The PDK used here is ASAP7 with modified .lib files: the timing, capacitance and power values were changed, while the .lef, .gds and wire RC files are unchanged. All results below are for the modified .lib, and differ from what the original PDK gives.

[config.mk]
export PLATFORM = asap7
export DESIGN_NAME = uart_secded_rx_fifo
export DESIGN_NICKNAME = d
export VERILOG_FILES = /design/src/rtl/uart_secded_rx_fifo.sv
export SDC_FILE = /design/constraint.sdc
export NUM_CORES = 1
export LEC_CHECK = 0
export BC_NLDM_LIB_FILES = /design/modified/asap7sc7p5t_AO_RVT_FF_nldm_211120.lib /design/modified/asap7sc7p5t_INVBUF_RVT_FF_nldm_220122.lib /design/modified/asap7sc7p5t_OA_RVT_FF_nldm_211120.lib /design/modified/asap7sc7p5t_SIMPLE_RVT_FF_nldm_211120.lib /design/modified/asap7sc7p5t_SEQ_RVT_FF_nldm_220123.lib
export BUFFER_PORTS_ARGS = -buffer_cell BUFx4_ASAP7_75t_R
export CAP_MARGIN = 30
export CORE_ASPECT_RATIO = 0.8
export CORE_MARGIN = 1
export CORE_UTILIZATION = 65
export CORNER = BC
export DETAILED_ROUTE_END_ITERATION = 6
export HOLD_SLACK_MARGIN = 3.0
export PLACE_DENSITY_LB_ADDON = 0.1
export SLEW_MARGIN = 20
export SYNTH_ARGS = -nofsm -noshare
export SYNTH_HDL_FRONTEND = slang
export SYNTH_SLANG_ARGS = --single-unit
[constraint.sdc]
# times in ps, capacitances in fF
create_clock -name clk -period 610 [get_ports clk]
set_clock_uncertainty 5 [all_clocks]
set_input_delay 30.5 -clock clk [delete_from_list [all_inputs] [get_ports clk]]
set_output_delay 30.5 -clock clk [all_outputs]
set_load 2 [all_outputs]
[src/rtl/uart_secded_rx_fifo.sv]
`default_nettype none
// +----------------------------------------------------------------------------+
// | Module   : uart_secded_rx_fifo                                             |
// | Purpose  : UART receiver decoding extended Hamming(8,4) codewords into     |
// |            DATA_SIZE-bit words, queued with error flags in a show-ahead    |
// |            FIFO. Framing, gap-timeout and overrun flags plus counters.     |
// | Revision : 1.0  initial release                                            |
// +----------------------------------------------------------------------------+
module uart_secded_rx_fifo #(
  parameter int DATA_SIZE  = 8,
  parameter int FIFO_DEPTH = 16,
  parameter int SYS_FREQ   = 50000000,
  parameter int BAUD_RATE  = 115200,
  parameter int SAMPLE     = 16,
  parameter int BAUD_DVSR  = (SYS_FREQ*2 + SAMPLE*BAUD_RATE) / (2*SAMPLE*BAUD_RATE),
  parameter int LSN_FIRST  = 1,
  parameter int GAP_BITS   = 20
) (
  input  logic                          clk,
  input  logic                          reset_n,
  input  logic                          rx,
  input  logic                          rd_en,
  input  logic                          clr_status,
  output logic [DATA_SIZE-1:0]          rd_data,
  output logic                          rd_corrected,
  output logic                          rd_dbl_err,
  output logic                          fifo_empty,
  output logic                          fifo_full,
  output logic [$clog2(FIFO_DEPTH):0]   fifo_count,
  output logic                          overrun,
  output logic                          frame_err,
  output logic                          frag_err,
  output logic [15:0]                   cnt_single,
  output logic [15:0]                   cnt_double
);

  // ---------------------------------------------------------------------------
  // Derived constants
  // ---------------------------------------------------------------------------
  localparam int c_NUM_NIB = DATA_SIZE / 4;
  localparam int c_NIW     = (c_NUM_NIB > 1) ? $clog2(c_NUM_NIB) : 1;
  localparam logic [c_NIW-1:0] c_LAST_IDX = c_NIW'(c_NUM_NIB - 1);

  localparam int c_TW = (BAUD_DVSR > 1) ? $clog2(BAUD_DVSR) : 1;
  localparam logic [c_TW-1:0] c_DVSR_MAX = c_TW'(BAUD_DVSR - 1);

  localparam int c_SW = $clog2(SAMPLE);
  localparam logic [c_SW-1:0] c_S_MID  = c_SW'(SAMPLE/2 - 1);
  localparam logic [c_SW-1:0] c_S_LAST = c_SW'(SAMPLE - 1);

  localparam int c_GW = $clog2(GAP_BITS*SAMPLE);
  localparam logic [c_GW-1:0] c_GAP_LAST = c_GW'(GAP_BITS*SAMPLE - 1);

  localparam int c_AW = $clog2(FIFO_DEPTH);
  localparam int c_CW = c_AW + 1;
  localparam logic [c_CW-1:0] c_FULL_CNT = c_CW'(FIFO_DEPTH);

  localparam logic [1:0] c_IDLE  = 2'd0;
  localparam logic [1:0] c_START = 2'd1;
  localparam logic [1:0] c_DATA  = 2'd2;
  localparam logic [1:0] c_STOP  = 2'd3;

  // ---------------------------------------------------------------------------
  // Synchronizer and oversampling tick
  // ---------------------------------------------------------------------------
  logic            rx_meta_q, rx_sync_q, rx_prev_q;
  logic [c_TW-1:0] tick_cnt_q;
  logic            w_s_tick;

  // Two-flop synchronizer plus one delayed copy for falling-edge detection.
  always_ff @(posedge clk) begin
    if (!reset_n) begin
      rx_meta_q <= 1'b1;
      rx_sync_q <= 1'b1;
      rx_prev_q <= 1'b1;
    end else begin
      rx_meta_q <= rx;
      rx_sync_q <= rx_meta_q;
      rx_prev_q <= rx_sync_q;
    end
  end

  assign w_s_tick = (tick_cnt_q == c_DVSR_MAX);

  // Free-running divider producing one s_tick per BAUD_DVSR clocks.
  always_ff @(posedge clk) begin
    if (!reset_n)      tick_cnt_q <= '0;
    else if (w_s_tick) tick_cnt_q <= '0;
    else               tick_cnt_q <= tick_cnt_q + 1'b1;
  end

  // ---------------------------------------------------------------------------
  // Receive FSM
  // ---------------------------------------------------------------------------
  logic [1:0]      state_q, state_d;
  logic [c_SW-1:0] s_cnt_q, s_cnt_d;
  logic [2:0]      bit_cnt_q, bit_cnt_d;
  logic [7:0]      shreg_q, shreg_d;
  logic            byte_done_q, byte_done_d;
  logic            frame_evt_q, frame_evt_d;

  // Next-state logic: start-bit validation at mid-bit, then one sample per bit.
  always_comb begin
    state_d     = state_q;
    s_cnt_d     = s_cnt_q;
    bit_cnt_d   = bit_cnt_q;
    shreg_d     = shreg_q;
    byte_done_d = 1'b0;
    frame_evt_d = 1'b0;
    case (state_q)
      c_IDLE: begin
        if (rx_prev_q && !rx_sync_q) begin
          state_d = c_START;
          s_cnt_d = '0;
        end
      end
      c_START: begin
        if (w_s_tick) begin
          if (s_cnt_q == c_S_MID) begin
            s_cnt_d   = '0;
            bit_cnt_d = '0;
            state_d   = rx_sync_q ? c_IDLE : c_DATA;
          end else begin
            s_cnt_d = s_cnt_q + 1'b1;
          end
        end
      end
      c_DATA: begin
        if (w_s_tick) begin
          if (s_cnt_q == c_S_LAST) begin
            s_cnt_d = '0;
            shreg_d = {rx_sync_q, shreg_q[7:1]};
            if (bit_cnt_q == 3'd7) state_d = c_STOP;
            else                   bit_cnt_d = bit_cnt_q + 1'b1;
          end else begin
            s_cnt_d = s_cnt_q + 1'b1;
          end
        end
      end
      c_STOP: begin
        if (w_s_tick) begin
          if (s_cnt_q == c_S_LAST) begin
            state_d = c_IDLE;
            if (rx_sync_q) byte_done_d = 1'b1;
            else           frame_evt_d = 1'b1;
          end else begin
            s_cnt_d = s_cnt_q + 1'b1;
          end
        end
      end
      default: state_d = c_IDLE;
    endcase
  end

  // FSM state registers.
  always_ff @(posedge clk) begin
    if (!reset_n) begin
      state_q     <= c_IDLE;
      s_cnt_q     <= '0;
      bit_cnt_q   <= '0;
      shreg_q     <= '0;
      byte_done_q <= 1'b0;
      frame_evt_q <= 1'b0;
    end else begin
      state_q     <= state_d;
      s_cnt_q     <= s_cnt_d;
      bit_cnt_q   <= bit_cnt_d;
      shreg_q     <= shreg_d;
      byte_done_q <= byte_done_d;
      frame_evt_q <= frame_evt_d;
    end
  end

  // ---------------------------------------------------------------------------
  // SEC-DED decode of the received codeword (shreg_q is stable on byte_done_q)
  // ---------------------------------------------------------------------------
  logic [2:0] w_syn;
  logic       w_par;
  logic [7:0] w_fixed;
  logic [3:0] w_nib;
  logic       w_corr, w_dbl;

  assign w_syn = {shreg_q[3] ^ shreg_q[4] ^ shreg_q[5] ^ shreg_q[6],
                  shreg_q[1] ^ shreg_q[2] ^ shreg_q[5] ^ shreg_q[6],
                  shreg_q[0] ^ shreg_q[2] ^ shreg_q[4] ^ shreg_q[6]};
  assign w_par = ^shreg_q;

  // Flip the bit the syndrome points at; only when overall parity confirms a
  // single error. A double error leaves the raw codeword untouched.
  always_comb begin
    w_fixed = shreg_q;
    if ((w_syn != 3'd0) && w_par) begin
      w_fixed[w_syn - 3'd1] = ~shreg_q[w_syn - 3'd1];
    end
  end

  assign w_nib  = {w_fixed[6], w_fixed[5], w_fixed[4], w_fixed[2]};
  assign w_corr = w_par;                       // single error or p0 error
  assign w_dbl  = (w_syn != 3'd0) && !w_par;

  // ---------------------------------------------------------------------------
  // Word assembly and gap timeout
  // ---------------------------------------------------------------------------
  logic [c_NIW-1:0]     nib_idx_q, nib_idx_d;
  logic [DATA_SIZE-1:0] word_q, word_d;
  logic                 acc_corr_q, acc_corr_d;
  logic                 acc_dbl_q, acc_dbl_d;
  logic                 push_q, push_d;
  logic [DATA_SIZE-1:0] push_word_q, push_word_d;
  logic                 push_corr_q, push_corr_d;
  logic                 push_dbl_q, push_dbl_d;
  logic [c_GW-1:0]      gap_cnt_q;
  logic [c_NIW-1:0]     w_pos;
  logic [DATA_SIZE-1:0] w_word_new;
  logic                 w_gap_armed, w_gap_hit, w_frag_evt;

  assign w_pos       = (LSN_FIRST != 0) ? nib_idx_q : (c_LAST_IDX - nib_idx_q);
  assign w_gap_armed = (state_q == c_IDLE) && (nib_idx_q != '0);
  assign w_gap_hit   = w_gap_armed && w_s_tick && (gap_cnt_q == c_GAP_LAST);

  // Partial word with the freshly decoded nibble merged into its slot.
  always_comb begin
    w_word_new = word_q;
    w_word_new[{w_pos, 2'b00} +: 4] = w_nib;
  end

  // Nibble accumulation; the completed word is staged for a push next clock.
  always_comb begin
    nib_idx_d   = nib_idx_q;
    word_d      = word_q;
    acc_corr_d  = acc_corr_q;
    acc_dbl_d   = acc_dbl_q;
    push_d      = 1'b0;
    push_word_d = push_word_q;
    push_corr_d = push_corr_q;
    push_dbl_d  = push_dbl_q;
    w_frag_evt  = 1'b0;
    if (frame_evt_q) begin
      nib_idx_d  = '0;
      word_d     = '0;
      acc_corr_d = 1'b0;
      acc_dbl_d  = 1'b0;
    end else if (byte_done_q) begin
      if (nib_idx_q == c_LAST_IDX) begin
        push_d      = 1'b1;
        push_word_d = w_word_new;
        push_corr_d = acc_corr_q | w_corr;
        push_dbl_d  = acc_dbl_q | w_dbl;
        nib_idx_d   = '0;
        word_d      = '0;
        acc_corr_d  = 1'b0;
        acc_dbl_d   = 1'b0;
      end else begin
        nib_idx_d  = nib_idx_q + 1'b1;
        word_d     = w_word_new;
        acc_corr_d = acc_corr_q | w_corr;
        acc_dbl_d  = acc_dbl_q | w_dbl;
      end
    end else if (w_gap_hit) begin
      w_frag_evt = 1'b1;
      nib_idx_d  = '0;
      word_d     = '0;
      acc_corr_d = 1'b0;
      acc_dbl_d  = 1'b0;
    end
  end

  // Assembly and push-staging registers.
  always_ff @(posedge clk) begin
    if (!reset_n) begin
      nib_idx_q   <= '0;
      word_q      <= '0;
      acc_corr_q  <= 1'b0;
      acc_dbl_q   <= 1'b0;
      push_q      <= 1'b0;
      push_word_q <= '0;
      push_corr_q <= 1'b0;
      push_dbl_q  <= 1'b0;
    end else begin
      nib_idx_q   <= nib_idx_d;
      word_q      <= word_d;
      acc_corr_q  <= acc_corr_d;
      acc_dbl_q   <= acc_dbl_d;
      push_q      <= push_d;
      push_word_q <= push_word_d;
      push_corr_q <= push_corr_d;
      push_dbl_q  <= push_dbl_d;
    end
  end

  // Counts idle ticks while a word is half-assembled.
  always_ff @(posedge clk) begin
    if (!reset_n)                     gap_cnt_q <= '0;
    else if (!w_gap_armed || w_gap_hit) gap_cnt_q <= '0;
    else if (w_s_tick)                gap_cnt_q <= gap_cnt_q + 1'b1;
  end

  // ---------------------------------------------------------------------------
  // Show-ahead FIFO
  // ---------------------------------------------------------------------------
  logic [DATA_SIZE+1:0] fifo_mem_q [FIFO_DEPTH];
  logic [c_AW-1:0]      wr_ptr_q, rd_ptr_q;
  logic [c_CW-1:0]      count_q;
  logic [DATA_SIZE+1:0] w_head;
  logic                 w_pop, w_push, w_ovr_evt;

  assign fifo_empty = (count_q == '0);
  assign fifo_full  = (count_q == c_FULL_CNT);
  assign fifo_count = count_q;

  // A pop frees a slot on the same edge, so a full FIFO still accepts a push then.
  assign w_pop     = rd_en && !fifo_empty;
  assign w_push    = push_q && (!fifo_full || w_pop);
  assign w_ovr_evt = push_q && fifo_full && !w_pop;

  // Storage array; contents are masked by fifo_empty so it needs no reset.
  always_ff @(posedge clk) begin
    if (w_push) fifo_mem_q[wr_ptr_q] <= {push_dbl_q, push_corr_q, push_word_q};
  end

  // Pointers wrap naturally at the power-of-two depth.
  always_ff @(posedge clk) begin
    if (!reset_n) begin
      wr_ptr_q <= '0;
      rd_ptr_q <= '0;
      count_q  <= '0;
    end else begin
      if (w_push) wr_ptr_q <= wr_ptr_q + 1'b1;
      if (w_pop)  rd_ptr_q <= rd_ptr_q + 1'b1;
      case ({w_push, w_pop})
        2'b10:   count_q <= count_q + 1'b1;
        2'b01:   count_q <= count_q - 1'b1;
        default: count_q <= count_q;
      endcase
    end
  end

  assign w_head       = fifo_mem_q[rd_ptr_q];
  assign rd_data      = fifo_empty ? '0 : w_head[DATA_SIZE-1:0];
  assign rd_corrected = fifo_empty ? 1'b0 : w_head[DATA_SIZE];
  assign rd_dbl_err   = fifo_empty ? 1'b0 : w_head[DATA_SIZE+1];

  // ---------------------------------------------------------------------------
  // Sticky flags and saturating counters
  // ---------------------------------------------------------------------------
  logic        overrun_q, frame_err_q, frag_err_q;
  logic [15:0] cnt_single_q, cnt_double_q;
  logic        w_ev_single, w_ev_double;

  assign w_ev_single = byte_done_q && w_corr;
  assign w_ev_double = byte_done_q && w_dbl;

  // Clearing loses to a same-cycle event so no event is ever missed.
  always_ff @(posedge clk) begin
    if (!reset_n) begin
      overrun_q    <= 1'b0;
      frame_err_q  <= 1'b0;
      frag_err_q   <= 1'b0;
      cnt_single_q <= '0;
      cnt_double_q <= '0;
    end else if (clr_status) begin
      overrun_q    <= w_ovr_evt;
      frame_err_q  <= frame_evt_q;
      frag_err_q   <= w_frag_evt;
      cnt_single_q <= {15'd0, w_ev_single};
      cnt_double_q <= {15'd0, w_ev_double};
    end else begin
      if (w_ovr_evt)   overrun_q   <= 1'b1;
      if (frame_evt_q) frame_err_q <= 1'b1;
      if (w_frag_evt)  frag_err_q  <= 1'b1;
      if (w_ev_single && (cnt_single_q != 16'hFFFF)) cnt_single_q <= cnt_single_q + 16'd1;
      if (w_ev_double && (cnt_double_q != 16'hFFFF)) cnt_double_q <= cnt_double_q + 16'd1;
    end
  end

  assign overrun    = overrun_q;
  assign frame_err  = frame_err_q;
  assign frag_err   = frag_err_q;
  assign cnt_single = cnt_single_q;
  assign cnt_double = cnt_double_q;

endmodule
`default_nettype wire

[asap7_excerpts/config.mk]
# Some lines of asap7/config.mk
# The design's config.mk overrides what is set with ?=.
export DONT_USE_CELLS          = *x1p*_ASAP7* *xp*_ASAP7*
export DONT_USE_CELLS          += SDF* ICG*
export PLACE_DENSITY ?= 0.60
export MIN_ROUTING_LAYER       ?= M2
export MIN_CLK_ROUTING_LAYER   ?= M4
export MAX_ROUTING_LAYER       ?= M7
[asap7_excerpts/tech.lef]
# Some lines of asap7/lef/asap7_tech_1x_201209.lef
LAYER M1
  TYPE ROUTING ;
  DIRECTION VERTICAL ;
  PITCH 0.036 ;
  WIDTH 0.018 ;
END M1
LAYER M2
  TYPE ROUTING ;
  DIRECTION HORIZONTAL ;
  WIDTH 0.018 ;
  PITCH 0.045 0.036 ;
END M2
LAYER M3
  TYPE ROUTING ;
  DIRECTION VERTICAL ;
  PITCH 0.036 ;
  WIDTH 0.018 ;
END M3
LAYER M4
  TYPE ROUTING ;
  DIRECTION HORIZONTAL ;
  PITCH 0.048 ;
  WIDTH 0.024 ;
END M4
LAYER M5
  TYPE ROUTING ;
  DIRECTION VERTICAL ;
  PITCH 0.048 ;
  WIDTH 0.024 ;
END M5
LAYER M6
  TYPE ROUTING ;
  DIRECTION HORIZONTAL ;
  PITCH 0.064 ;
  WIDTH 0.032 ;
END M6
LAYER M7
  TYPE ROUTING ;
  DIRECTION VERTICAL ;
  PITCH 0.064 ;
  WIDTH 0.032 ;
  TYPE ROUTING ;
  DIRECTION VERTICAL ;
END M7
# Some lines of asap7/lef/asap7sc7p5t_28_R_1x_220121a.lef
SITE asap7sc7p5t
  CLASS CORE ;
  SIZE 0.054 BY 0.270 ;
END asap7sc7p5t
[asap7_excerpts/setRC.tcl]
# Some lines of asap7/setRC.tcl
# Resistance in kohm and capacitance in fF, per um of wire. Final timing uses extracted values instead.
set_layer_rc -layer M2 -resistance 4.62311E-02 -capacitance 1.84542E-01
set_layer_rc -layer M3 -resistance 3.63251E-02 -capacitance 1.53955E-01
set_layer_rc -layer M4 -resistance 2.03083E-02 -capacitance 1.89434E-01
set_layer_rc -layer M5 -resistance 1.93005E-02 -capacitance 1.71593E-01
set_layer_rc -layer M6 -resistance 1.18619E-02 -capacitance 1.76146E-01
set_layer_rc -layer M7 -resistance 1.25311E-02 -capacitance 1.47030E-01
set_wire_rc -signal -resistance 3.23151E-02 -capacitance 1.73323E-01
set_wire_rc -clock -resistance 5.13971E-02 -capacitance 1.44549E-01
[asap7_excerpts/modified/cells.lib]
/* modified .lib (not the original values) */
/* Excerpt of the modified library that the flow read. It holds, for a selection of cell families,
   the type with the most instances after synthesis of the first run. Some cells of the worst setup
   path after layout of the first run are included. Delay tables are given for some arcs of that
   path, cut to the rows and columns near its slews and loads. Further tables are examples, with
   their first few index points only. All files have the units and conditions of the first.
   Everything else is left out. */
/* /design/modified/asap7sc7p5t_AO_RVT_FF_nldm_211120.lib (modified) */
library (asap7sc7p5t_AO_RVT_FF_nldm_211120) {
  delay_model : table_lookup;
  capacitive_load_unit (1,ff);
  leakage_power_unit : "1pW";
  time_unit : "1ps";
  voltage_unit : "1V";
  nom_voltage : 0.77;
  lu_table_template (delay_template_7x7_x1) {
    variable_1 : input_net_transition;
    variable_2 : total_output_net_capacitance;
  }
  cell (AOI21x1_ASAP7_75t_R) {
    area : 0.11664;
    leakage_power () {
      value : 47.6676;
    }
    pin (Y) {
      direction : output;
      function : "(!A1 * !B) + (!A2 * !B)";
      timing () {
        related_pin : "A1";
        timing_sense : negative_unate;
        timing_type : combinational;
        cell_rise (delay_template_7x7_x1) {
          index_1 ("5, 10");
          index_2 ("0.36, 0.72");
          values ( \
            "9.66839, 11.3471", \
            "11.1915, 13.0577" \
          );
        }
      }
    }
    pin (A1) {
      direction : input;
      capacitance : 1.11581;
    }
    pin (A2) {
      direction : input;
      capacitance : 0.980793;
    }
    pin (B) {
      direction : input;
      capacitance : 1.11746;
    }
  }
}
/* /design/modified/asap7sc7p5t_INVBUF_RVT_FF_nldm_220122.lib (modified) */
library (asap7sc7p5t_INVBUF_RVT_FF_nldm_211120) {
  lu_table_template (delay_template_7x7_x1) {
    variable_1 : input_net_transition;
    variable_2 : total_output_net_capacitance;
  }
  cell (BUFx16f_ASAP7_75t_R) {
    area : 0.32076;
    pin (Y) {
      direction : output;
      function : "A";
      timing () {
        related_pin : "A";
        timing_sense : positive_unate;
        timing_type : combinational;
        cell_fall (delay_template_7x7_x1) {
          index_1 ("80, 160, 320");
          index_2 ("23.04, 46.08");
          values ( \
            "60.7637, 68.7928", \
            "78.28, 86.791", \
            "103.251, 112.502" \
          );
        }
      }
    }
    pin (A) {
      direction : input;
      capacitance : 2.67543;
    }
  }
  cell (BUFx2_ASAP7_75t_R) {
    area : 0.0729;
    leakage_power () {
      value : 65.2339;
    }
    pin (Y) {
      direction : output;
      function : "A";
    }
    pin (A) {
      direction : input;
      capacitance : 0.594353;
    }
  }
  cell (BUFx4_ASAP7_75t_R) {
    area : 0.10206;
    pin (Y) {
      direction : output;
      function : "A";
      timing () {
        related_pin : "A";
        timing_sense : positive_unate;
        timing_type : combinational;
        cell_fall (delay_template_7x7_x1) {
          index_1 ("5, 10");
          index_2 ("2.88, 5.76");
          values ( \
            "32.3999, 36.7862", \
            "34.9745, 39.4412" \
          );
        }
      }
    }
    pin (A) {
      direction : input;
      capacitance : 0.599425;
    }
  }
  cell (BUFx6f_ASAP7_75t_R) {
    area : 0.1458;
    pin (Y) {
      direction : output;
      function : "A";
      timing () {
        related_pin : "A";
        timing_sense : positive_unate;
        timing_type : combinational;
        cell_fall (delay_template_7x7_x1) {
          index_1 ("20, 40, 80");
          index_2 ("23.04, 46.08");
          values ( \
            "43.8519, 59.7009", \
            "51.9498, 67.8542", \
            "63.4591, 79.422" \
          );
        }
      }
    }
    pin (A) {
      direction : input;
      capacitance : 1.37315;
    }
  }
  cell (INVx1_ASAP7_75t_R) {
    area : 0.04374;
    leakage_power () {
      value : 37.8348;
    }
    pin (Y) {
      direction : output;
      function : "!A";
      timing () {
        related_pin : "A";
        timing_sense : negative_unate;
        timing_type : combinational;
        cell_rise (delay_template_7x7_x1) {
          index_1 ("5, 10");
          index_2 ("0.72, 1.44, 2.88");
          values ( \
            "5.71435, 7.88715, 12.1418", \
            "7.34051, 9.73738, 13.9729" \
          );
        }
      }
    }
    pin (A) {
      direction : input;
      capacitance : 0.717902;
    }
  }
}
/* /design/modified/asap7sc7p5t_OA_RVT_FF_nldm_211120.lib (modified) */
library (asap7sc7p5t_OA_RVT_FF_nldm_211120) {
  lu_table_template (delay_template_7x7_x1) {
    variable_1 : input_net_transition;
    variable_2 : total_output_net_capacitance;
  }
  power_lut_template (power_template_7x7_x1) {
    variable_1 : input_transition_time;
    variable_2 : total_output_net_capacitance;
  }
  cell (OA211x2_ASAP7_75t_R) {
    area : 0.11664;
    leakage_power () {
      value : 114.265;
    }
    pin (Y) {
      direction : output;
      function : "(A1 * B * C) + (A2 * B * C)";
      timing () {
        related_pin : "A2";
        timing_sense : positive_unate;
        timing_type : combinational;
        cell_fall (delay_template_7x7_x1) {
          index_1 ("40, 80, 160");
          index_2 ("1.44, 2.88");
          values ( \
            "29.997, 32.5671", \
            "37.8246, 40.5523", \
            "49.1451, 52.1247" \
          );
        }
      }
      internal_power () {
        related_pin : "C";
        when : "(!A1 * A2 * B)";
        rise_power (power_template_7x7_x1) {
          index_1 ("5, 10");
          index_2 ("1.44, 2.88, 5.76");
          values ( \
            "0.331363, 0.340026, 0.353359", \
            "0.32829, 0.33666, 0.350108" \
          );
        }
      }
    }
    pin (A1) {
      direction : input;
      capacitance : 0.665634;
    }
    pin (A2) {
      direction : input;
      capacitance : 0.701615;
    }
    pin (B) {
      direction : input;
      capacitance : 0.537531;
    }
    pin (C) {
      direction : input;
      capacitance : 0.550131;
    }
  }
}
/* /design/modified/asap7sc7p5t_SIMPLE_RVT_FF_nldm_211120.lib (modified) */
library (asap7sc7p5t_SIMPLE_RVT_FF_nldm_250407) {
  lu_table_template (delay_template_7x7) {
    variable_1 : input_net_transition;
    variable_2 : total_output_net_capacitance;
  }
  power_lut_template (power_template_7x7) {
    variable_1 : input_transition_time;
    variable_2 : total_output_net_capacitance;
  }
  cell (AND2x2_ASAP7_75t_R) {
    area : 0.08748;
    cell_leakage_power : 71.2838;
    leakage_power () {
      value : 71.2838;
    }
    pin (Y) {
      direction : output;
      function : "(A * B)";
    }
    pin (A) {
      direction : input;
      capacitance : 0.508974;
    }
    pin (B) {
      direction : input;
      capacitance : 0.51931;
    }
  }
  cell (AND3x1_ASAP7_75t_R) {
    area : 0.08748;
    pin (Y) {
      direction : output;
      function : "(A * B * C)";
      timing () {
        related_pin : "C";
        timing_sense : positive_unate;
        timing_type : combinational;
        cell_fall (delay_template_7x7) {
          index_1 ("10, 20, 40");
          index_2 ("0.72, 1.44");
          values ( \
            "13.6268, 15.6558", \
            "16.6136, 18.6762", \
            "20.8095, 22.9468" \
          );
        }
      }
    }
    pin (A) {
      direction : input;
      capacitance : 0.58799;
    }
    pin (B) {
      direction : input;
      capacitance : 0.551202;
    }
    pin (C) {
      direction : input;
      capacitance : 0.580875;
    }
  }
  cell (FAx1_ASAP7_75t_R) {
    area : 0.20412;
    cell_leakage_power : 117.798;
    leakage_power () {
      value : 117.798;
    }
    pin (CON) {
      direction : output;
      function : "(!A * !B) + (!A * !CI) + (!B * !CI)";
      timing () {
        related_pin : "A";
        timing_sense : negative_unate;
        timing_type : combinational;
        cell_rise (delay_template_7x7) {
          index_1 ("5, 10");
          index_2 ("0.72, 1.44");
          values ( \
            "21.9119, 27.8086", \
            "24.0246, 29.9411" \
          );
        }
      }
    }
    pin (SN) {
      direction : output;
      function : "(A * B * !CI) + (A * !B * CI) + (!A * B * CI) + (!A * !B * !CI)";
    }
    pin (A) {
      direction : input;
      capacitance : 2.63583;
    }
    pin (B) {
      direction : input;
      capacitance : 2.89215;
    }
    pin (CI) {
      direction : input;
      capacitance : 2.13016;
    }
  }
  cell (NAND2x1_ASAP7_75t_R) {
    area : 0.08748;
    cell_leakage_power : 78.1344;
    leakage_power () {
      value : 78.1344;
    }
    pin (Y) {
      direction : output;
      function : "(!A) + (!B)";
      timing () {
        related_pin : "A";
        timing_sense : negative_unate;
        timing_type : combinational;
        cell_rise (delay_template_7x7) {
          index_1 ("5, 10, 20");
          index_2 ("0.72, 1.44, 2.88");
          values ( \
            "10.159, 12.7819, 17.8806", \
            "12.3061, 14.9447, 20.0781", \
            "16.1055, 19.2451, 24.5808" \
          );
        }
      }
      internal_power () {
        related_pin : "B";
        rise_power (power_template_7x7) {
          index_1 ("5, 10, 20");
          index_2 ("0.72, 1.44, 2.88");
          values ( \
            "0.365179, 0.399258, 0.430441", \
            "0.333065, 0.362632, 0.397024", \
            "0.321711, 0.3394, 0.36313" \
          );
        }
      }
    }
    pin (A) {
      direction : input;
      capacitance : 1.41346;
    }
    pin (B) {
      direction : input;
      capacitance : 1.41552;
    }
  }
  cell (NOR2x1_ASAP7_75t_R) {
    area : 0.08748;
    cell_leakage_power : 42.2031;
    leakage_power () {
      value : 42.2031;
    }
    pin (Y) {
      direction : output;
      function : "(!A * !B)";
      timing () {
        related_pin : "A";
        timing_sense : negative_unate;
        timing_type : combinational;
        cell_rise (delay_template_7x7) {
          index_1 ("5, 10, 20");
          index_2 ("0.72, 1.44");
          values ( \
            "6.31528, 8.07355", \
            "7.44964, 9.26403", \
            "8.91106, 11.0743" \
          );
        }
      }
    }
    pin (A) {
      direction : input;
      capacitance : 0.99139;
    }
    pin (B) {
      direction : input;
      capacitance : 1.00481;
    }
  }
  cell (OR3x1_ASAP7_75t_R) {
    area : 0.08748;
    cell_leakage_power : 55.3331;
    leakage_power () {
      value : 55.3331;
    }
    pin (Y) {
      direction : output;
      function : "(A) + (B) + (C)";
      timing () {
        related_pin : "C";
        timing_sense : positive_unate;
        timing_type : combinational;
        cell_fall (delay_template_7x7) {
          index_1 ("10, 20");
          index_2 ("0.72, 1.44");
          values ( \
            "35.4879, 39.9016", \
            "38.4165, 42.8099" \
          );
        }
      }
    }
    pin (A) {
      direction : input;
      capacitance : 0.725601;
    }
    pin (B) {
      direction : input;
      capacitance : 0.680638;
    }
    pin (C) {
      direction : input;
      capacitance : 0.717357;
    }
  }
  cell (XNOR2x2_ASAP7_75t_R) {
    area : 0.16038;
    cell_leakage_power : 128.123;
    leakage_power () {
      value : 128.123;
    }
    pin (Y) {
      direction : output;
      function : "(A * B) + (!A * !B)";
      timing () {
        related_pin : "A";
        timing_sense : non_unate;
        timing_type : combinational;
        cell_rise (delay_template_7x7) {
          index_1 ("5, 10");
          index_2 ("1.44, 2.88, 5.76");
          values ( \
            "20.3206, 22.5426, 26.532", \
            "21.4529, 23.6802, 27.6656" \
          );
        }
      }
    }
    pin (A) {
      direction : input;
      capacitance : 1.158;
    }
    pin (B) {
      direction : input;
      capacitance : 1.08534;
    }
  }
}
/* /design/modified/asap7sc7p5t_SEQ_RVT_FF_nldm_220123.lib (modified) */
library (asap7sc7p5t_SEQ_RVT_FF_nldm_220123) {
  lu_table_template (delay_template_7x7) {
    variable_1 : input_net_transition;
    variable_2 : total_output_net_capacitance;
  }
  power_lut_template (passive_power_template_7x1) {
    variable_1 : input_transition_time;
  }
  cell (DFFHQNx1_ASAP7_75t_R) {
    area : 0.2916;
    leakage_power () {
      value : 105.489;
    }
    pin (QN) {
      direction : output;
      function : "IQN";
    }
    pin (CLK) {
      direction : input;
      capacitance : 0.50635;
      internal_power () {
        when : "(!D * !QN)";
        fall_power (passive_power_template_7x1) {
          index_1 ("5, 10, 20");
          values ( \
            "0.656944, 0.651641, 0.646922" \
          );
        }
      }
    }
    pin (D) {
      direction : input;
      capacitance : 0.602709;
    }
    ff (IQN,IQNN) {
      clocked_on : "CLK";
      next_state : "!D";
    }
  }
  cell (DFFHQNx3_ASAP7_75t_R) {
    area : 0.32076;
    pin (QN) {
      direction : output;
      function : "IQN";
      timing () {
        related_pin : "CLK";
        timing_sense : non_unate;
        timing_type : rising_edge;
        cell_fall (delay_template_7x7) {
          index_1 ("10, 20, 40, 80");
          index_2 ("23.04, 46.08, 92.16");
          values ( \
            "77.0307, 97.8487, 135.27", \
            "79.7628, 100.596, 138.019", \
            "83.7123, 104.538, 141.963", \
            "88.9156, 109.748, 147.173" \
          );
        }
      }
    }
    pin (CLK) {
      direction : input;
      capacitance : 0.506509;
    }
    pin (D) {
      direction : input;
      capacitance : 0.602992;
    }
    ff (IQN,IQNN) {
      clocked_on : "CLK";
      next_state : "!D";
    }
  }
}
Results with the modified .lib:
# Word-level counts from Yosys, hierarchy flattened
# Memory sizes are Yosys's and may differ from the RTL's. A register that Yosys moved wholly into a read port is not among the register bits.
# Cells that the tools add are included.
[totals]
inputBits = 5
wordCells = 196
reg_bits = 106
memories = 1
mem_bits_rw = 160
[op_classes]
n_lt_le_gt_ge = 2
shift = 2
reduce_logical = 46
add_sub_neg = 13
n_eq_ne = 23
bitwise_logic = 15
muxes = 65
[mem_list]
columns = ["name", "words", "word_bits", "rd", "rd_ports_with_merged_regs", "write_ports", "line", "text"]
rows = [
  ["fifo_mem_q", 16, 10, 1, 1, 1, "301", "logic [DATA_SIZE+1:0] fifo_mem_q [FIFO_DEPTH];"],
]
[op_table]
columns = ["op", "count"]
rows = [
  ["$mux W4", 9],
  ["$add A16 B1 Y16 const B", 2],
  ["$mux W8", 4],
  ["$ne A16 B16 Y1 const B", 2],
  ["$mux W1", 29],
  ["$ne A2 B2 Y1 const B", 10],
  ["$mux W2", 9],
  ["$bwmux W8", 2],
  ["$pmux W4 S4", 1],
  ["$reduce_bool A2 Y1", 8],
  ["$logic_and A1 B1 Y1", 15],
  ["$mux W3", 5],
  ["$add A4 B1 Y4 const B", 3],
  ["$add A5 B1 Y5 const B", 2],
  ["$eq A5 B5 Y1 const B", 2],
  ["$pmux W5 S2", 1],
  ["$add A9 B1 Y9 const B", 1],
  ["$eq A9 B9 Y1 const B", 1],
  ["$xor A1 B1 Y1", 9],
  ["$pmux W2 S4", 1],
  ["$reduce_and A8 Y1", 1],
  ["$reduce_or A2 Y1", 4],
  ["$reduce_xor A8 Y1", 1],
  ["$shift A4 B5 Y8 const A", 1],
  ["29 further kinds", 43],
]

# Longest topological paths before layout
# Gate-level depths: netlist of the first run.
[depth]
depth_word = 14
depth_mapped = 11
ltp_nobuf = 10

# Worst setup path after synthesis of the first run
# OpenSTA, ideal clock, no wires.
[synth_path]
path_kind = "reg2reg"
from = "register tick_cnt_q[1]"
to = "register gap_cnt_q[8]"
synth_period_minus_slack_ps = 383.1
arrival_time_ps = 363.0
setup_ps = 15.0
stages_incl_launch_ff = 7
slack_ps = 226.9
path_cell_list = "DFFHQNx1 OR2x2 OR5x2 OR5x2 OR3x4 XOR2x2 AND2x2"
[synth_via]
elab_chain_cells = 5
[synth_lines]
columns = ["element", "line", "text"]
rows = [
  ["start: declaration", "67", "logic [c_TW-1:0] tick_cnt_q;"],
  ["start signal: assignment", "89", "else tick_cnt_q <= tick_cnt_q + 1'b1;"],
  ["$eq A5 B5 Y1 (*)", "83", "assign w_s_tick = (tick_cnt_q == c_DVSR_MAX);"],
  ["$logic_and A1 B1 Y1 (2 in a row)", "219", "assign w_gap_hit = w_gap_armed && w_s_tick && (gap_cnt_q == c_GAP_LAST);"],
  ["$logic_or A1 B1 Y1", "294", "else if (!w_gap_armed || w_gap_hit) gap_cnt_q <= '0;"],
  ["$reduce_or A2 Y1 (no line)", "--", ""],
  ["end signal: assignment", "295", "else if (w_s_tick) gap_cnt_q <= gap_cnt_q + 1'b1;"],
  ["end: declaration", "212", "logic [c_GW-1:0] gap_cnt_q;"],
]
# Mark *: on every way between the ends. The rest lies on a longest branch, timed or not.
# A chain may end at the register's enable or synchronous reset.

# The excerpt's cells in the synthesized netlist of the first run
[synth_cell_usage]
columns = ["lib_cell", "count", "total_area_um2"]
rows = [
  ["DFFHQNx1", 266, 77.566],
  ["NAND2x1", 202, 17.671],
  ["INVx1", 164, 7.173],
  ["OA211x2", 112, 13.064],
  ["AND2x2", 102, 8.923],
  ["BUFx2", 96, 6.998],
  ["AOI21x1", 89, 10.381],
  ["OR3x1", 84, 7.348],
  ["AND3x1", 67, 5.861],
  ["NOR2x1", 36, 3.149],
  ["XNOR2x2", 21, 3.368],
  ["FAx1", 2, 0.408],
  ["BUFx6f", 2, 0.292],
  ["other types (23)", 243, 26.769],
  ["all cells", 1486, 188.971],
]

# Worst setup path after layout of the first run, arc by arc
# Loads are pin plus wire capacitance. Wire resistance can move a delay away from a plain table lookup.
[layout_launch]
path_kind = "reg2out"
launch_clk_at_ps = 133.8
[layout_arcs]
columns = ["lib_cell", "arc", "edges", "input_wire_delay_ps", "input_slew_ps", "fanout", "load_fF", "cell_delay_ps"]
rows = [
  ["DFFHQNx3", "CLK->QN", "rise->fall", 0.0, 21.7, 28, 36.52, 88.0],
  ["BUFx16f", "A->Y", "fall->fall", 5.5, 88.2, 36, 44.20, 65.7],
  ["BUFx6f", "A->Y", "fall->fall", 12.3, 60.0, 26, 30.69, 57.6],
  ["OA211x2", "A2->Y", "fall->fall", 10.4, 65.9, 1, 0.77, 33.8],
  ["OR3x1", "C->Y", "fall->fall", 0.1, 11.6, 1, 1.19, 38.8],
  ["AND3x1", "C->Y", "fall->fall", 0.2, 22.9, 1, 1.17, 18.5],
  ["OA21x2", "A1->Y", "fall->fall", 0.2, 10.1, 1, 0.99, 16.1],
  ["BUFx4", "A->Y", "fall->fall", 0.1, 7.9, 1, 2.20, 32.8],
]
[layout_capture]
arrival_time_ps = 513.9
t_required_ps = 574.5
slack_ps = 60.6

Results with the modified .lib:
==> results.sh, run 1 <==
export IMPL_outcome="finished clean"
export IMPL_grt_pass1_wl_um=5620
export IMPL_arrival_ps=514
export IMPL_synth_area_top_cells="DFFHQNx1 41%, NAND2x1 9.4%, OA211x2 6.9%, OA21x2 5.8%, AOI21x1 5.5%"
export IMPL_clkPwrFrac_pct=29.0
export IMPL_synth_area_um2=189
export IMPL_setup_slack_ps=60.6
export IMPL_critPathSlowestCell="DFFHQNx3"
export IMPL_setup_violations=0
export IMPL_remaining_drc_errors=0
export IMPL_grt_usage_pct=11.6
export IMPL_cts_tree="done"
export IMPL_synth_adder_area_share_pct=0.216
export IMPL_post_place_ws_ps=192
export IMPL_vias=12400
export IMPL_fp_dieArea_um2=363
export IMPL_synth_comb_area_leader="simple AND/OR/NAND/NOR gates"
export IMPL_endpoint_kind="output port"
export IMPL_drt_iter0_markers=295
export IMPL_fp_coreArea_um2=287
export IMPL_crit_family="buffers and inverters"
export IMPL_post_synth_top_count_cell="DFFHQNx1"
export IMPL_ys_ff_latch=266
export IMPL_crit_path_cell_trace="BUFx16f > BUFx6f > OA211x2 > OR3x1 > AND3x1 > OA21x2 > BUFx4"
export IMPL_finalWeightedCongestion=0.578
export IMPL_path_clk_slew_ps=22
export IMPL_synth_xor_area_share_pct=2.80
export IMPL_synth_common_cells="266 x DFFHQNx1, 202 x NAND2x1, 164 x INVx1, 112 x OA211x2, 107 x OA21x2"
export IMPL_slew_headroom_pct=36.2
export IMPL_grt_overflow=0
export IMPL_synth_compound_area_share_pct=21.9
export IMPL_min_from="reset_n"
export IMPL_die_w_um=21.1
export IMPL_slowest_delay_ps=88
export IMPL_grt_pass1_vias=11500
export IMPL_ios=57
export IMPL_finish_utilization_pct=69.5
export IMPL_combPwrFrac_pct=29.4
export IMPL_clock_sinks=266
export IMPL_numPortBuffers=56
export IMPL_crit_fanout=36
export IMPL_rsz0062_at_grt="false"
export IMPL_fill_cells=1490
export IMPL_insertedDiodeCount=0
export IMPL_initial_core_util_pct=65.8
export IMPL_syn_area_per_cell_um2=0.127
export IMPL_ys_seq_area_share_pct=41.0
export IMPL_dp_hpwl_um=2330
export IMPL_drive_gt1_share_pct=33.9
export IMPL_synth_simple_gate_area_share_pct=26.3
export IMPL_nNetsFinal=1507
export IMPL_cts_max_level=1
export IMPL_hold_class="primary input to register"
export IMPL_drv_slew=0
export IMPL_synthesis_nets=1493
export IMPL_power_switching_uw=421
export IMPL_cellPowerDensity_nw_per_um2=7470
export IMPL_synthFlopType="DFFHQNx1"
export IMPL_wl_um=3500
export IMPL_numCtsBuffers=28
export IMPL_critPathKind="register to output port"
export IMPL_synth_distinct_cells=36
export IMPL_wl_per_cell_um=2.16
export IMPL_async_reset_ff_share_pct=0
export IMPL_synth_top_cell_area_share_pct=41.0
export IMPL_final_setup_tns_ps=0
export IMPL_clk_path_buf_depth=3
export IMPL_critPathBufInv=3
export IMPL_cap_violations=0
export IMPL_worstMarginPinSlew_ps=204
export IMPL_clock_latency_ps=135
export IMPL_yosys_area_top_type="DFFHQNx1"
export IMPL_ys_warn_count=1
export IMPL_first_pass_iters=4
export IMPL_ant_nets=0
export IMPL_hold_viol=0
export IMPL_leakagePower_uw=0.117
export IMPL_seq_power_share_pct=41.7
export IMPL_avgViaCountPerCell=7.66
export IMPL_clock_root_buffer="BUFx4"
export IMPL_max_freq_mhz=1820
export IMPL_post_cts_resize_count=0
export IMPL_syn2layout_area_growth_pct=5.62
export IMPL_min_period_ps=549
export IMPL_period_share_pct=90.1
export IMPL_r2r_start="cnt_double[1]"
export IMPL_grt_max_degree=41
export IMPL_synth_cells=1486
export IMPL_worstSetupStartpointType="register"
export IMPL_netSwitchingFraction_pct=28.2
export IMPL_cp_required_ps=575
export IMPL_row_count=56
export IMPL_ir_drop_uv=3030
export IMPL_p_int_uw=1070
export IMPL_die_h_um=17.3
layer usage:
layer  GRT usage, %  part of all wire [%]  wire, um  vias to the layer above
M1                -                     -         -                     4968
M2             29.0                    41      1430                     6792
M3             23.8                    49      1720                      591
M4             2.04                   7.9       276                       85
M5             1.72                   2.1        73                        0
M6                0                     0         0                        0
M7                0                     0         0                        -
worst paths after layout:
path                   end  slack [ps]  cells past startpoint
min reg2reg      rx_sync_q          30                      1
min             shreg_q[7]          21                      5
max reg2reg  cnt_double[0]         185                      7
max             rd_data[5]          61                      7
final cells by class:
class                           instances  area (um^2)  area share, %
Clock buffer                           41         6.34           3.18
Timing Repair Buffer                   84         8.46           4.24
Sequential cell                       266         77.6           38.9
Clock inverter                          1       0.0583         0.0292
Multi-Input combinational cell        956         96.7           48.5
Inverter                              164         7.17           3.59
Tap cell                              112         3.27           1.64
per-stage QoR:
| stage | hold slack (ps) | cell area [um^2] | total power [uW] | std cells |
|---|---|---|---|---|
| 2_1_floorplan | 28.9 | 189 | 989 | 1486 |
| 3_3_place_gp | 29.4 | 191 | 1080 | 1559 |
| 3_5_place_dp | 29.5 | 192 | 1080 | 1562 |
| 4_1_cts | 13.1 | 200 | 1500 | 1624 |
| 5_1_grt | 14.0 | 200 | 1530 | 1624 |
| 6_report | 20.7 | 200 | 1490 | 1624 |
sequential cells by signal (all words and copies together) (netlist names), 2 cells and up, named ones only:
name         flops
s_cnt_q          4
state_q          2
gap_cnt_q        9
push_word_q      8
fifo_count       5
rd_ptr_q         4
wr_ptr_q         4
shreg_q          8
word_q           4
tick_cnt_q       5
cnt_single      16
cnt_double      16
fifo_mem_q     160
bit_cnt_q        3
cell usage in the layout, fill, tap and decap left out, drive strengths merged:
cell type,synthesis,final
XOR2,12,12
OAI21,19,19
AO22,1,1
AND4,5,5
XNOR2,21,21
FA,2,2
INV,164,165
OR5,10,10
OR4,15,15
OR3,88,88
NOR3,4,4
OA221,1,1
BUF,100,125
NAND3,2,2
OA211,112,112
OA31,1,1
AO32,6,6
OA21,107,107
AOI21,89,89
AO21,26,26
AND3,68,68
AND2,102,102
AOI211,3,3
AO31,3,3
OR2,19,19
NOR2,36,36
DFFHQN,266,266
NAND2,202,202
AND5,2,2
cells by family after synthesis:
| family | count (synthesis) |
|---|---|
| flops | 266 |
| simple gates | 553 |
| compound gates | 368 |
| buf+inv | 264 |
| fa+ha+maj | 2 |
| xor+xnor | 33 |
power by group through the flow:
stage	Combinational (uW)	Clock, uW	Sequential (uW)
after floorplan	353	0	637
after global placement	424	0	655
after detailed placement	434	0	647
after CTS	438	436	621
after global routing	454	458	623
final	438	432	621
worst reg2reg max path, delay by kind of cell, from the launching register on:
family,cells,stage delay (ps)
and+or+nand+nor,4,266
DFF,1,48
AOI/OAI and AO/OA,2,67
buffers and inverters,1,30
repair_timing:
action,in CTS,in global routing
hold endpoints to repair,100,0
setup buffers,0,0
hold buffers,20,0
Power figures use the tool's default switching activity.
==> run 2: changes to the inputs <==
- CORE_UTILIZATION: 65 -> 56
- CTS_CLUSTER_SIZE: unset -> 12
- clock period: 610 -> 480 ps (I/O delays scaled with it)
Results with the modified .lib:
==> run 2 against run 1 <==
- total power up 33%
- largest cell class unchanged
- first-iteration DRC count up 27%
- worst setup slack got worse by 33 ps
- clock power up 46%
- hold slack worse by 7.4 ps
- design area up 1.7%
- routed wire length grew 3.5%
- via count rose by 0.80%
- largest power group unchanged
- critical path depth decreased by 1
- critical path type unchanged
==> results.sh, run 2 (synthesis results as in run 1) <==
export IMPL_setup_violations=0
export IMPL_insertedDiodeCount=0
export IMPL_critPathSlowestCell="BUFx3"
export IMPL_worstSetupStartpointType="register"
export IMPL_max_freq_mhz=2210
export IMPL_min_period_ps=452
export IMPL_hold_class="primary input to register"
export IMPL_wl_per_cell_um=2.19
export IMPL_reg2reg_slack_ps=59
export IMPL_path_clk_slew_ps=23
export IMPL_first_pass_iters=4
export IMPL_dp_hpwl_um=2390
export IMPL_syn2layout_area_growth_pct=7.38
export IMPL_ios=57
export IMPL_layout_commonest_cell="DFFHQNx1"
export IMPL_initial_core_util_pct=57.0
export IMPL_grt_max_degree=53
export IMPL_die_w_um=22.5
export IMPL_vias=12500
export IMPL_clk_path_buf_depth=3
export IMPL_grt_pass1_wl_um=5680
export IMPL_die_h_um=18.4
export IMPL_final_setup_tns_ps=0
export IMPL_largest_register_ffs=160
export IMPL_post_place_ws_ps=87.8
export IMPL_wl_m3_um=1750
export IMPL_leakagePower_uw=0.119
export IMPL_grt_usage_pct=10.4
export IMPL_nNetsFinal=1520
export IMPL_wl_m4_um=259
export IMPL_grt_overflow=0
export IMPL_p_total_uw=1990
export IMPL_drive_gt1_share_pct=35.0
export IMPL_r2r_start="cnt_double[1]"
export IMPL_layout_common_cells="265 x DFFHQNx1, 202 x NAND2x1, 163 x INVx1"
export IMPL_crit_fanout=40
export IMPL_numCtsBuffers=29
export IMPL_slew_headroom_pct=35.7
export IMPL_top_register="fifo_mem_q"
export IMPL_drt_iter0_markers=374
export IMPL_rsz0062_at_grt="false"
export IMPL_outcome="finished clean"
export IMPL_slowest_delay_ps=69
export IMPL_numPortBuffers=56
export IMPL_row_count=60
export IMPL_clock_sinks=266
export IMPL_worstMarginPinSlew_ps=206
export IMPL_min_from="rx"
export IMPL_drt_m2_wl_um=1530
export IMPL_cellPowerDensity_nw_per_um2=9780
export IMPL_ir_drop_uv=5760
export IMPL_endpoint_kind="output port"
export IMPL_arrival_ps=423
export IMPL_fp_coreArea_um2=332
export IMPL_period_share_pct=94.2
export IMPL_remaining_drc_errors=0
export IMPL_cts_tree="done"
export IMPL_cap_violations=0
export IMPL_clock_latency_ps=140
export IMPL_crit_path_cell_trace="BUFx3 > OA211x2 > OR3x1 > AND3x1 > OA21x2 > BUFx4"
export IMPL_cts_max_level=1
export IMPL_hold_viol=0
export IMPL_clock_root_buffer="BUFx4"
export IMPL_ant_nets=0
export IMPL_wl_um=3630
export IMPL_grt_pass1_vias=11200
export IMPL_crit_family="buffers and inverters"
export IMPL_cp_required_ps=451
export IMPL_critPathKind="register to output port"
export IMPL_finalWeightedCongestion=0.549
export IMPL_setup_slack_ps=27.8
export IMPL_critPathBufInv=2
export IMPL_fp_dieArea_um2=415
export IMPL_avgViaCountPerCell=7.57
export IMPL_drv_slew=0
## run 2: power breakdown
part	switching [uW]	leakage (uW)	internal (uW)	total, uW
Clock	298	0.00503	331	629
Sequential	18.6	0.0265	766	784
Combinational	246	0.0877	326	573
Total	562	0.119	1420	1990
## run 2: timing repair
| action | in CTS | in global routing |
|---|---|---|
| hold buffers | 23 | 0 |
| endpoints found under the setup margin | 10 | 10 |
| setup buffers | 4 | 1 |
| pin swaps | 0 | 0 |
| hold endpoints to repair | 102 | 0 |
| gates resized for setup | 8 | 1 |
## run 2: through the flow
step           std cells  utilization [%]  area (um^2)  hold WS [ps]
3_3_place_gp        1570             57.8          192          31.2
3_5_place_dp        1572             57.9          192          30.7
6_report            1656             61.2          203          13.4
4_1_cts             1653             61.0          202          4.12
5_1_grt             1656             61.2          203          3.19
2_1_floorplan       1486                -          189          26.6
## run 2: final timing paths
| path | depth (start not counted) | endpoint |
|---|---|---|
| worst max-delay path | 6 | rd_data[1] |
| worst min-delay path | 6 | rx_meta_q |
| worst max register to register | 7 | cnt_double[0] |
| worst min register to register | 1 | rx_sync_q |
## run 2: layer usage
metal  part of all wire [%]  up-vias  track usage, %
M1                        -     5005               -
M2                       42     6908            25.3
M5                      2.2        0            1.62
M6                        0        0               0
M7                        0        -               0
M4                      7.1       91            2.48
M3                       48      532            21.0
## run 2: worst register-to-register path, stage by stage (launching register included)
cell	delay, ps
DFFHQNx1	48
OR5x1	79
OR3x2	72
OR5x1	62
OA211x2	51
OR3x1	49
AOI21x1	16
BUFx2	30
## run 2: cell type report
class,count,area (um^2)
clock inverters,5,0.306
repair buffers,96,10.0
flip-flops and latches,266,77.6
inverters,164,7.19
multi-input cells,956,96.7
well taps,120,3.50
clock buffers,49,7.58
fillers,1751,129
